## config.mk

```make
export PLATFORM = asap7
export DESIGN_NAME = scd
export DESIGN_NICKNAME = d
export VERILOG_FILES = /design/src/rtl/kl10_scd_pkg.sv /design/src/rtl/scd_scad.sv /design/src/rtl/scd.sv
export SDC_FILE = /design/constraint.sdc
export NUM_CORES = 1
export LEC_CHECK = 0
export ABC_AREA = 1
export BUFFER_PORTS_ARGS = -buffer_cell BUFx4_ASAP7_75t_R
export CAP_MARGIN = 10
export CORE_AREA = 1 1 15.3 14.1
export CORNER = BC
export CTS_CLUSTER_SIZE = 12
export DETAILED_ROUTE_END_ITERATION = 16
export DIE_AREA = 0 0 16.3 15.1
export PLACE_DENSITY = 0.47
export REMOVE_ABC_BUFFERS = 1
export SETUP_SLACK_MARGIN = 50.0
export SLEW_MARGIN = 10
export SYNTH_ARGS = -nofsm -noshare
export SYNTH_HDL_FRONTEND = slang
export SYNTH_SLANG_ARGS = --single-unit
```

## constraint.sdc

```tcl
# times in ps, capacitances in fF
create_clock -name clk -period 470 [get_ports clk]
set_input_delay 0 -clock clk [delete_from_list [all_inputs] [get_ports clk]]
set_output_delay 0 -clock clk [all_outputs]
set_load 0.5 [all_outputs]
```

## src/rtl/kl10_scd_pkg.sv

```systemverilog
//------------------------------------------------------------------------------
// Module : kl10_scd_pkg
// Brief  : Operand-select, function and SC-op encodings for the SCD datapath.
// Rev    : 1.0
//------------------------------------------------------------------------------
`default_nettype none

package kl10_scd_pkg;

    localparam int SCD_SCW_DEFAULT   = 10;
    localparam int SCD_SHMAX_DEFAULT = 36;

    localparam logic [1:0] SCADA_FE    = 2'd0;
    localparam logic [1:0] SCADA_BYTEP = 2'd1;
    localparam logic [1:0] SCADA_EXP   = 2'd2;
    localparam logic [1:0] SCADA_MAGIC = 2'd3;

    localparam logic [1:0] SCADB_SC    = 2'd0;
    localparam logic [1:0] SCADB_BYTES = 2'd1;
    localparam logic [1:0] SCADB_ARLO  = 2'd2;
    localparam logic [1:0] SCADB_MAGIC = 2'd3;

    localparam logic [2:0] SCAD_A      = 3'd0;
    localparam logic [2:0] SCAD_AMB    = 3'd1;
    localparam logic [2:0] SCAD_APB    = 3'd2;
    localparam logic [2:0] SCAD_AM1    = 3'd3;
    localparam logic [2:0] SCAD_AP1    = 3'd4;
    localparam logic [2:0] SCAD_B      = 3'd5;
    localparam logic [2:0] SCAD_OR     = 3'd6;
    localparam logic [2:0] SCAD_AND    = 3'd7;

    localparam logic [1:0] SC_HOLD     = 2'd0;
    localparam logic [1:0] SC_SCAD     = 2'd1;
    localparam logic [1:0] SC_FE       = 2'd2;
    localparam logic [1:0] SC_STEP     = 2'd3;

endpackage

`default_nettype wire

```

## src/rtl/scd_scad.sv

```systemverilog
//------------------------------------------------------------------------------
// Module : scd_scad
// Brief  : SCAD operand muxes and 10-bit ALU; purely combinational.
// Rev    : 1.0
//------------------------------------------------------------------------------
`default_nettype none

module scd_scad
    import kl10_scd_pkg::*;
#(
    parameter int SCW = SCD_SCW_DEFAULT
) (
    input  logic [0:SCW-1] i_fe,
    input  logic [0:SCW-1] i_sc,
    input  logic [0:35]    i_ar,
    input  logic [0:8]     i_magic,
    input  logic [1:0]     i_sel_a,
    input  logic [1:0]     i_sel_b,
    input  logic [2:0]     i_fn,
    output logic [0:SCW-1] o_scad,
    output logic           o_neg,
    output logic           o_zero
);

    logic [0:SCW-1] w_a;
    logic [0:SCW-1] w_b;
    logic [0:SCW-1] w_magic_sx;
    logic [0:7]     w_exp;
    logic           w_unused_ar;

    assign w_magic_sx  = {{(SCW-9){i_magic[0]}}, i_magic};
    // Exponent field is stored ones-complemented for negative numbers.
    assign w_exp       = i_ar[1:8] ^ {8{i_ar[0]}};
    assign w_unused_ar = ^i_ar[12:27];

    always_comb begin
        w_a = i_fe;
        case (i_sel_a)
            SCADA_FE:    w_a = i_fe;
            SCADA_BYTEP: w_a = {{(SCW-6){1'b0}}, i_ar[0:5]};
            SCADA_EXP:   w_a = {{(SCW-8){1'b0}}, w_exp};
            SCADA_MAGIC: w_a = w_magic_sx;
            default:     w_a = i_fe;
        endcase
    end

    always_comb begin
        w_b = i_sc;
        case (i_sel_b)
            SCADB_SC:    w_b = i_sc;
            SCADB_BYTES: w_b = {{(SCW-6){1'b0}}, i_ar[6:11]};
            SCADB_ARLO:  w_b = {{(SCW-8){1'b0}}, i_ar[28:35]};
            SCADB_MAGIC: w_b = w_magic_sx;
            default:     w_b = i_sc;
        endcase
    end

    always_comb begin
        o_scad = w_a;
        case (i_fn)
            SCAD_A:   o_scad = w_a;
            SCAD_AMB: o_scad = w_a - w_b;
            SCAD_APB: o_scad = w_a + w_b;
            SCAD_AM1: o_scad = w_a - SCW'(1);
            SCAD_AP1: o_scad = w_a + SCW'(1);
            SCAD_B:   o_scad = w_b;
            SCAD_OR:  o_scad = w_a | w_b;
            SCAD_AND: o_scad = w_a & w_b;
            default:  o_scad = w_a;
        endcase
    end

    assign o_neg  = o_scad[0];
    assign o_zero = (o_scad == '0);

endmodule

`default_nettype wire

```

## src/rtl/scd.sv

```systemverilog
//------------------------------------------------------------------------------
// Module : scd
// Brief  : SC/FE registers, SC step counter, loop-done pulse, SHM shift count.
// Rev    : 1.0
//------------------------------------------------------------------------------
`default_nettype none

module scd
    import kl10_scd_pkg::*;
#(
    parameter int SCW   = SCD_SCW_DEFAULT,
    parameter int SHMAX = SCD_SHMAX_DEFAULT
) (
    input  logic           clk,
    input  logic           reset,
    input  logic [0:35]    EDP_AR,
    input  logic [0:8]     CRAM_MAGIC,
    input  logic [1:0]     CRAM_SCADA,
    input  logic [1:0]     CRAM_SCADB,
    input  logic [2:0]     CRAM_SCAD,
    input  logic [1:0]     CRAM_SC,
    input  logic           CRAM_FE,
    output logic [0:SCW-1] SCD_SC,
    output logic [0:SCW-1] SCD_FE,
    output logic [0:SCW-1] SCD_SCAD,
    output logic           SCD_SCADneg,
    output logic           SCD_SCADzero,
    output logic [5:0]     SCD_SHcount,
    output logic           SCD_loopDone
);

    logic [0:SCW-1] r_sc;
    logic [0:SCW-1] r_fe;
    logic           r_loop_done;
    logic [0:SCW-1] w_scad;
    logic [0:SCW-1] w_sc_next;
    logic           w_sc_zero;

    scd_scad #(
        .SCW (SCW)
    ) u_scad (
        .i_fe    (r_fe),
        .i_sc    (r_sc),
        .i_ar    (EDP_AR),
        .i_magic (CRAM_MAGIC),
        .i_sel_a (CRAM_SCADA),
        .i_sel_b (CRAM_SCADB),
        .i_fn    (CRAM_SCAD),
        .o_scad  (w_scad),
        .o_neg   (SCD_SCADneg),
        .o_zero  (SCD_SCADzero)
    );

    assign w_sc_zero = (r_sc == '0);

    always_comb begin
        w_sc_next = r_sc;
        case (CRAM_SC)
            SC_HOLD: w_sc_next = r_sc;
            SC_SCAD: w_sc_next = w_scad;
            SC_FE:   w_sc_next = r_fe;
            // Step saturates at zero so a stray extra step cannot wrap.
            SC_STEP: w_sc_next = w_sc_zero ? r_sc : (r_sc - SCW'(1));
            default: w_sc_next = r_sc;
        endcase
    end

    always_ff @(posedge clk) begin
        if (reset) begin
            r_sc        <= '0;
            r_fe        <= '0;
            r_loop_done <= 1'b0;
        end else begin
            r_sc        <= w_sc_next;
            if (CRAM_FE) begin
                r_fe    <= w_scad;
            end
            r_loop_done <= (CRAM_SC == SC_STEP) && (r_sc == SCW'(1));
        end
    end

    // Negative counts shift nothing; large counts clamp to a full shift-out.
    always_comb begin
        SCD_SHcount = r_sc[SCW-6:SCW-1];
        if (r_sc[0]) begin
            SCD_SHcount = 6'd0;
        end else if (r_sc >= SCW'(SHMAX)) begin
            SCD_SHcount = 6'(SHMAX);
        end
    end

    assign SCD_SC       = r_sc;
    assign SCD_FE       = r_fe;
    assign SCD_SCAD     = w_scad;
    assign SCD_loopDone = r_loop_done;

endmodule

`default_nettype wire

```

==> results.md, run 1 <==
* Cts bufs inserted at 3
* Routed length per placed instance at about 2.2 um
* Clock buffer depth at 2
* Number of fill cells at 968
* Mapped cell area at between 50 and 60 sq um
* Worst Tran Pin Value at 86.9 ps
* Worst setup EP type: output pin
* Arrival @ worst endpoint at 402 ps
* Final setup viols at 0
* Die width at 16.3 um
* Crit path kind: register to output pin
* M3 WL at between 700 and 800 um
* Sequential-to-total area share from yosys stat at 11.3%
* Worst hold-check path type: input pin to register
* VDD IR max at 1770 uV
* Worst Hold Launch: CRAM_SC[0]
* Startpoint Class: register
* Final ANT Viol Nets at 0
* Post-Syn Area per Cell at about 0.11 sq um
* CP required at 470 ps
* Worst hold path endpoint: SCD_loopDone$_SDFF_PP0_
* FF-to-FF Start: SCD_SC[7]$_SDFFE_PP0P_
* Pre-Repair DR Iteration Count at 4
* Root Buffer: BUFx4
* Register area at approximately 6.2 sq um
* Layout area overhead at 20.6%
* Final core occ at 35.3%
* #FFs+latches synth at 21
* Slew Limit Headroom at 72.9%
* DP Worst Slack at 64.0 ps
* Vias in the first global route at 4343
* Via Count at 4619
* CTS sink count at 21
* Minimum clock period at 402 ps
* Area of the multi-input gates at 42.3 sq um
* Clock skew at 2.04 ps
* Layout Nets at 647
* R2R Path End: SCD_FE[1]$_SDFFE_PP0P_
* Synth cell types at 37
* Die area at 246 sq um
* GPL Wtd Cong at 0.583
* Rows at 48
* Max Cap Violations at 0
* H-tree depth at 1
* Ys async rst share at 0%
* Drc violations at 0
* IO buf count at 79
* Largest net degree at the start of global routing at 21
* N_diodes at 0
* Wire length on M4 at 99 um
* Hold Path Stages at 4
* Fin. Hold Viols at 0
* Share of cells above drive strength 1 at between 30% and 40%
* Slew Viols, Final at 0
* I/O pins at 96
* Via density at just under 7
* HPWL Detailed at 1260 um
* Fin crit share at 85.6%
* CTS tree: done
* Status: finished, final reports clean
* Global-route wire length before repair at 2280 um
* RSZ-0062 raised after global routing: no
* Post-Route WL at 1510 um
* Crit path max fanout at 4
* Clk slew on worst S/H paths at roughly 18 ps
* Initial DRC count at 92
* Maximum clock rate at 2.49 GHz
* Lkg Pwr at roughly 41 nW
* Die Ht at 15.1 um
* Worst R2R Setup Slack at 119 ps
* Final worst setup slack at 67.8 ps
* Tot GR Track Use at around 7.3%
* Core area at 185 sq um
* Starting density of the core at 29.2%
* Max Used Layer: M5
* DRT M2 WL at between 600 and 700 um
* Worst skew pair latency at around 40 ps
* Post-Synthesis Cells at 504
* Top_reg_cell synth: DFFHQNx1
* GRT overflow at 0
* Reg2reg path depth at 19
* Aggregate negative setup slack at 0 ps
* Power per cell area at 7440 nW/um^2
* Yosys warnings at 1
-- metrics by stage --
step	hold slack [ps]	power [W]	std cells	instance area, sq um
6_report	3.08	0.000485	683	65.2
5_1_grt	2.52	0.000504	683	65.2
2_1_floorplan	-4.16	0.000345	486	52.3
4_1_cts	2.34	0.000483	677	64.6
3_5_place_dp	22.5	0.000437	662	63.3
3_3_place_gp	22.0	0.000437	662	63.3
-- registers in the layout, summed over array words and instances (netlist names) --
| signal | flops |
|---|---|
| SCD_FE | 10 |
| SCD_loopDone | 1 |
| SCD_SC | 10 |
-- timing repair --
action / in CTS / in global routing
gates resized for setup: 4 / 5
setup endpoints to repair: 3 / 1
hold buffers: 7 / 0
endpoints found under the hold margin: 12 / 0
pin swaps: 1 / 3
setup buffers: 4 / 6
-- report_power, final --
group	switching, W	internal (W)
logic	0.000189	0.000163
clock network	0.0000217	0.0000181
registers	0.0000114	0.0000819
-- cell usage after synthesis, drive strengths merged (2+ instances only) --
cell,number,area share [%]
AND2,22,3.6
XOR2,10,3.0
OR2,4,0.65
AOI22,4,1.1
AND4,2,0.38
AOI211,5,1.6
AO221,5,1.3
OA21,36,6.8
AO32,5,1.1
OA211,7,1.5
NAND2,71,13
FA,2,0.76
OAI21,30,6.5
DFFHQN,21,11
AO22,6,1.5
XNOR2,6,1.8
AOI21,37,8.0
INV,85,7.2
NOR2,53,9.9
NAND3,21,6.2
AND3,18,2.9
BUF,18,3.2
AOI221,4,1.5
NOR3,2,0.59
AO21,26,4.2
-- layout by cell type, fill, tap and decap left out, types with 6 or more instances in the layout --
cell       n
NAND3x1   21
NAND2x1   60
NOR2x1    41
OA21x2    36
AND3x1    17
XNOR2x2    6
BUFx4     82
INVx1     73
AOI21x1   37
BUFx2      8
NAND2x2   11
OA211x2    7
INVx2      8
OAI21x1   30
DFFHQNx1  18
BUFx3     11
AO21x1    26
AO22x1     6
NOR2x2    12
XOR2x2    10
AND2x2    22
-- layout make-up --
class                      count  share of cell area, %
clock buffer                   4                  0.582
inverter                      85                   6.11
multi-input combinational    380                   64.9
sequential                    21                   9.47
tap                           96                   4.30
timing repair buffer          97                   14.6
-- routing by layer --
metal | GRT usage [%] | up-vias
M7 | 0 | -
M6 | 0 | 0
M5 | 1.61 | 0
M4 | 1.38 | 48
M3 | 15.0 | 227
M2 | 17.2 | 2505
M1 | - | 1839
-- worst max path at each step --
| stage | startpoint | end | slack, ps | cells past startpoint |
|---|---|---|---|---|
| 3_5_place_dp | SCD_SC[9]$_SDFFE_PP0P_ | SCD_SCADzero | 64 | 22 |
| 5_1_grt | SCD_SC[8]$_SDFFE_PP0P_ | SCD_SCADzero | 49 | 22 |
| 6_report | SCD_SC[8]$_SDFFE_PP0P_ | SCD_SCADzero | 68 | 22 |
| 4_1_cts | SCD_SC[9]$_SDFFE_PP0P_ | SCD_SCADzero | 53 | 22 |
| 3_3_place_gp | SCD_SC[9]$_SDFFE_PP0P_ | SCD_SCADzero | 65 | 22 |
| 2_1_floorplan | SCD_SC[9]$_SDFFE_PP0P_ | SCD_SCADzero | 114 | 21 |
-- cell families after synthesis --
| family | after synthesis | share of synthesized area [%] |
|---|---|---|
| AND/OR/NAND/NOR | 197 | 37.7 |
| XOR/XNOR | 16 | 4.75 |
| AO/OA/AOI/OAI | 165 | 35.1 |
| adder cells (fa/ha/maj) | 2 | 0.756 |
| buffers and inverters | 103 | 10.4 |
| flip-flops | 21 | 11.3 |
-- critical path, stage by stage, from the launching register on --
cell	delay, ps
DFFHQNx2	47
INVx3	11
NAND2x2	12
NAND2x2	9
NOR2x2	12
NAND2x2	10
AND2x2	15
AO221x1	24
FAx1	19
INVx1	15
FAx1	40
INVx1	9
AO32x1	21
AOI21x1	11
NAND3x1	14
NOR2x1	13
OAI21x1	8
NOR2x1	12
OAI21x1	11
NOR2x2	11
NAND2x2	11
NOR2x2	7
BUFx4	18
(Power assumes the default switching activity.)
==> run 2, diff against run 1 <==
--- a/config.mk
+++ b/config.mk
@@ -10,6 +10,7 @@
 export CAP_MARGIN = 10
 export CORE_AREA = 1 1 15.3 14.1
 export CORNER = BC
+export CTS_BUF_LIST = BUFx16f_ASAP7_75t_R
 export CTS_CLUSTER_SIZE = 12
 export DETAILED_ROUTE_END_ITERATION = 16
 export DIE_AREA = 0 0 16.3 15.1
==> run 2 against run 1 <==
Effect of this change:
- final area hardly changed
- critical path depth unchanged
- highest routed layer unchanged
- non-clock buffer count is 8 lower
- hold slack got worse by 1.8 ps
- maximum frequency increased by 0.16%
- via count fell by 1.2%
- count of clock-buffer cells in the layout down 1
- setup slack improved by 0.65 ps
- total power increased by 8.8%
==> results.md, run 2 (synthesized netlist as in run 1, its figures left out) <==
* Status: finished, final reports clean
* IO buf count at between 70 and 80
* Worst R2R Setup Slack at 114 ps
* Starting density of the core at 29.2%
* Initial DRC count at 107
* GRT overflow at 0
* Wire length on M4 at roughly 90 um
* Drc violations at 0
* Worst setup EP type: output pin
* I/O pins at 96
* FF-to-FF Start: SCD_SC[9]$_SDFFE_PP0P_
* CTS tree: done
* M3 WL at 720 um
* Max Cap Violations at 0
* Crit path kind: register to output pin
* Fin cells at 675
* Reg2reg path depth at 19
* Worst hold path endpoint: SCD_FE[1]$_SDFFE_PP0P_
* Number of fill cells at 959
* Total Power at 0.000527 W
* Clk slew on worst S/H paths at 11 ps
* Root Buffer: BUFx16f
* CTS sink count at 21
* Register area at 6.15 sq um
* Worst hold-check path type: input pin to register
* Clock buffer depth at 2
* CP required at 470 ps
* Tot GR Track Use at 7.23%
* Die width at 16.3 um
* Worst Hold Launch: CRAM_FE
* Arrival @ worst endpoint at between 400 and 500 ps
* Power per cell area at 8100 nW/um^2
* Fin crit share at 85.4%
* Cts bufs inserted at 3
* Largest net degree at the start of global routing at 21
* VDD IR max at 3410 uV
* Die area at approximately 250 sq um
* Layout area overhead at 20.5%
* R2R Path End: SCD_SC[5]$_SDFFE_PP0P_
* Final setup viols at 0
* DRT M2 WL at 632 um
* Critical path's largest stage delay at 47 ps
* Via Count at ~4600
* Core area at 185 sq um
* Via density at 6.76
* Most frequent cells in the layout: 79 x BUFx4, 76 x INVx1, 60 x NAND2x1, 41 x NOR2x1, 37 x AOI21x1
* Area of the multi-input gates at around 42 sq um
* GPL Wtd Cong at 0.583
* Routed length per placed instance at 2.21 um
* RSZ-0062 raised after global routing: no
* Worst skew pair latency at between 20 and 30 ps
* Pre-Repair DR Iteration Count at 4
* Aggregate negative setup slack at 0 ps
* Final ANT Viol Nets at 0
* Die Ht at 15.1 um
* N_diodes at 0
* Top cell by count, worst path: NAND2x2
* Vias in the first global route at 4281
* Crit path max fanout at 5
* HPWL Detailed at 1260 um
* Commonest non-fill, non-tap cell in the layout: BUFx4
* Rows at 48
* Worst Tran Pin Value at 87.0 ps
* Worst path bufs/invs at 4
* Minimum clock period at 402 ps
* Global-route wire length before repair at 2260 um
* Layout Nets at between 600 and 700
* Max Used Layer: M5
* Lkg Pwr at 41.6 nW
* Maximum clock rate at 2.49 GHz
* Crit path cell chain: INVx3 -> NAND2x2 -> NAND2x2 -> NOR2x2 -> NAND2x2 -> AND2x2 -> AO221x1 -> FAx1 -> INVx1 -> FAx1 -> INVx1 -> AO32x1 -> AOI21x1 -> NAND3x1 -> NOR2x1 -> OAI21x1 -> NOR2x1 -> OAI21x1 -> NOR2x2 -> NAND2x2 -> NOR2x2 -> BUFx4
* H-tree depth at 1
* Crit path max-delay cell type: DFFHQNx2
* Slew Limit Headroom at 72.8%
* Post-Route WL at 1490 um
* Slew Viols, Final at 0
* Share of cells above drive strength 1 at a little under two fifths
* Hold Path Stages at 3
* Fin. Hold Viols at 0
* Startpoint Class: register
* CP top delay family: simple AND/OR/NAND/NOR gates
* Cells after DPL at 662
* Clock skew at 2.18 ps
run 2: changes by cell type in the layout (fill, tap and decap cells not counted), moves of 3 or more:
cell,before,now
BUFx3,11,8
BUFx16f,0,3
BUFx4,82,79
BUFx2,8,2
INVx1,73,76
run 2: cell type report:
class | instances | share of cell area (%)
clock buffers | 3 | 1.48
clock inverters | 1 | 0.0672
inverters | 85 | 6.05
multi-input cells | 380 | 65.0
flip-flops and latches | 21 | 9.45
well taps | 96 | 4.30
repair buffers | 89 | 13.7
run 2: stage by stage:
step | utilization, % | setup slack, ps | instance area, sq um | hold WS [ps]
6_report | 35.2 | 68.4 | 65.1 | 1.32
5_1_grt | 35.2 | 50.0 | 65.1 | 3.71
4_1_cts | 34.9 | 51.4 | 64.5 | 3.40
3_5_place_dp | 34.2 | 64.0 | 63.3 | 22.5
3_3_place_gp | 34.2 | 64.6 | 63.3 | 22.0
2_1_floorplan | - | 114 | 52.3 | -4.16
run 2: worst max path at each step:
stage                           startpoint            to  slack, ps  depth (start not counted)
floorplan           SCD_SC[9]$_SDFFE_PP0P_  SCD_SCADzero        114                         21
global placement    SCD_SC[9]$_SDFFE_PP0P_  SCD_SCADzero         65                         22
detailed placement  SCD_SC[9]$_SDFFE_PP0P_  SCD_SCADzero         64                         22
CTS                 SCD_SC[9]$_SDFFE_PP0P_  SCD_SCADzero         51                         22
global route        SCD_SC[9]$_SDFFE_PP0P_  SCD_SCADzero         50                         22
finish              SCD_SC[9]$_SDFFE_PP0P_  SCD_SCADzero         68                         22
run 2: report_power, final:
group          internal [W]  switching [W]
Clock             0.0000588      0.0000273
Sequential        0.0000824      0.0000114
Combinational      0.000160       0.000187
run 2: metal layers:
| layer | global-route usage, % | vias to the layer above |
|---|---|---|
| M7 | 0 | - |
| M6 | 0 | 0 |
| M5 | 1.48 | 0 |
| M4 | 1.39 | 48 |
| M3 | 14.9 | 210 |
| M2 | 17.0 | 2481 |
| M1 | - | 1823 |
run 2: worst min-delay path: cells and delay by family:
kind	cells	cell delay, ps
AO/OA/AOI/OAI	1	9
buffers and inverters	2	32
run 2: what timing repair did:
item                                    4_1_cts  5_1_grt
resized for setup                             3        2
hold buffers                                  2        0
endpoints found under the setup margin        1        1
endpoints found under the hold margin         7        0
setup buffers                                 1        6
pin swaps                                     1        2
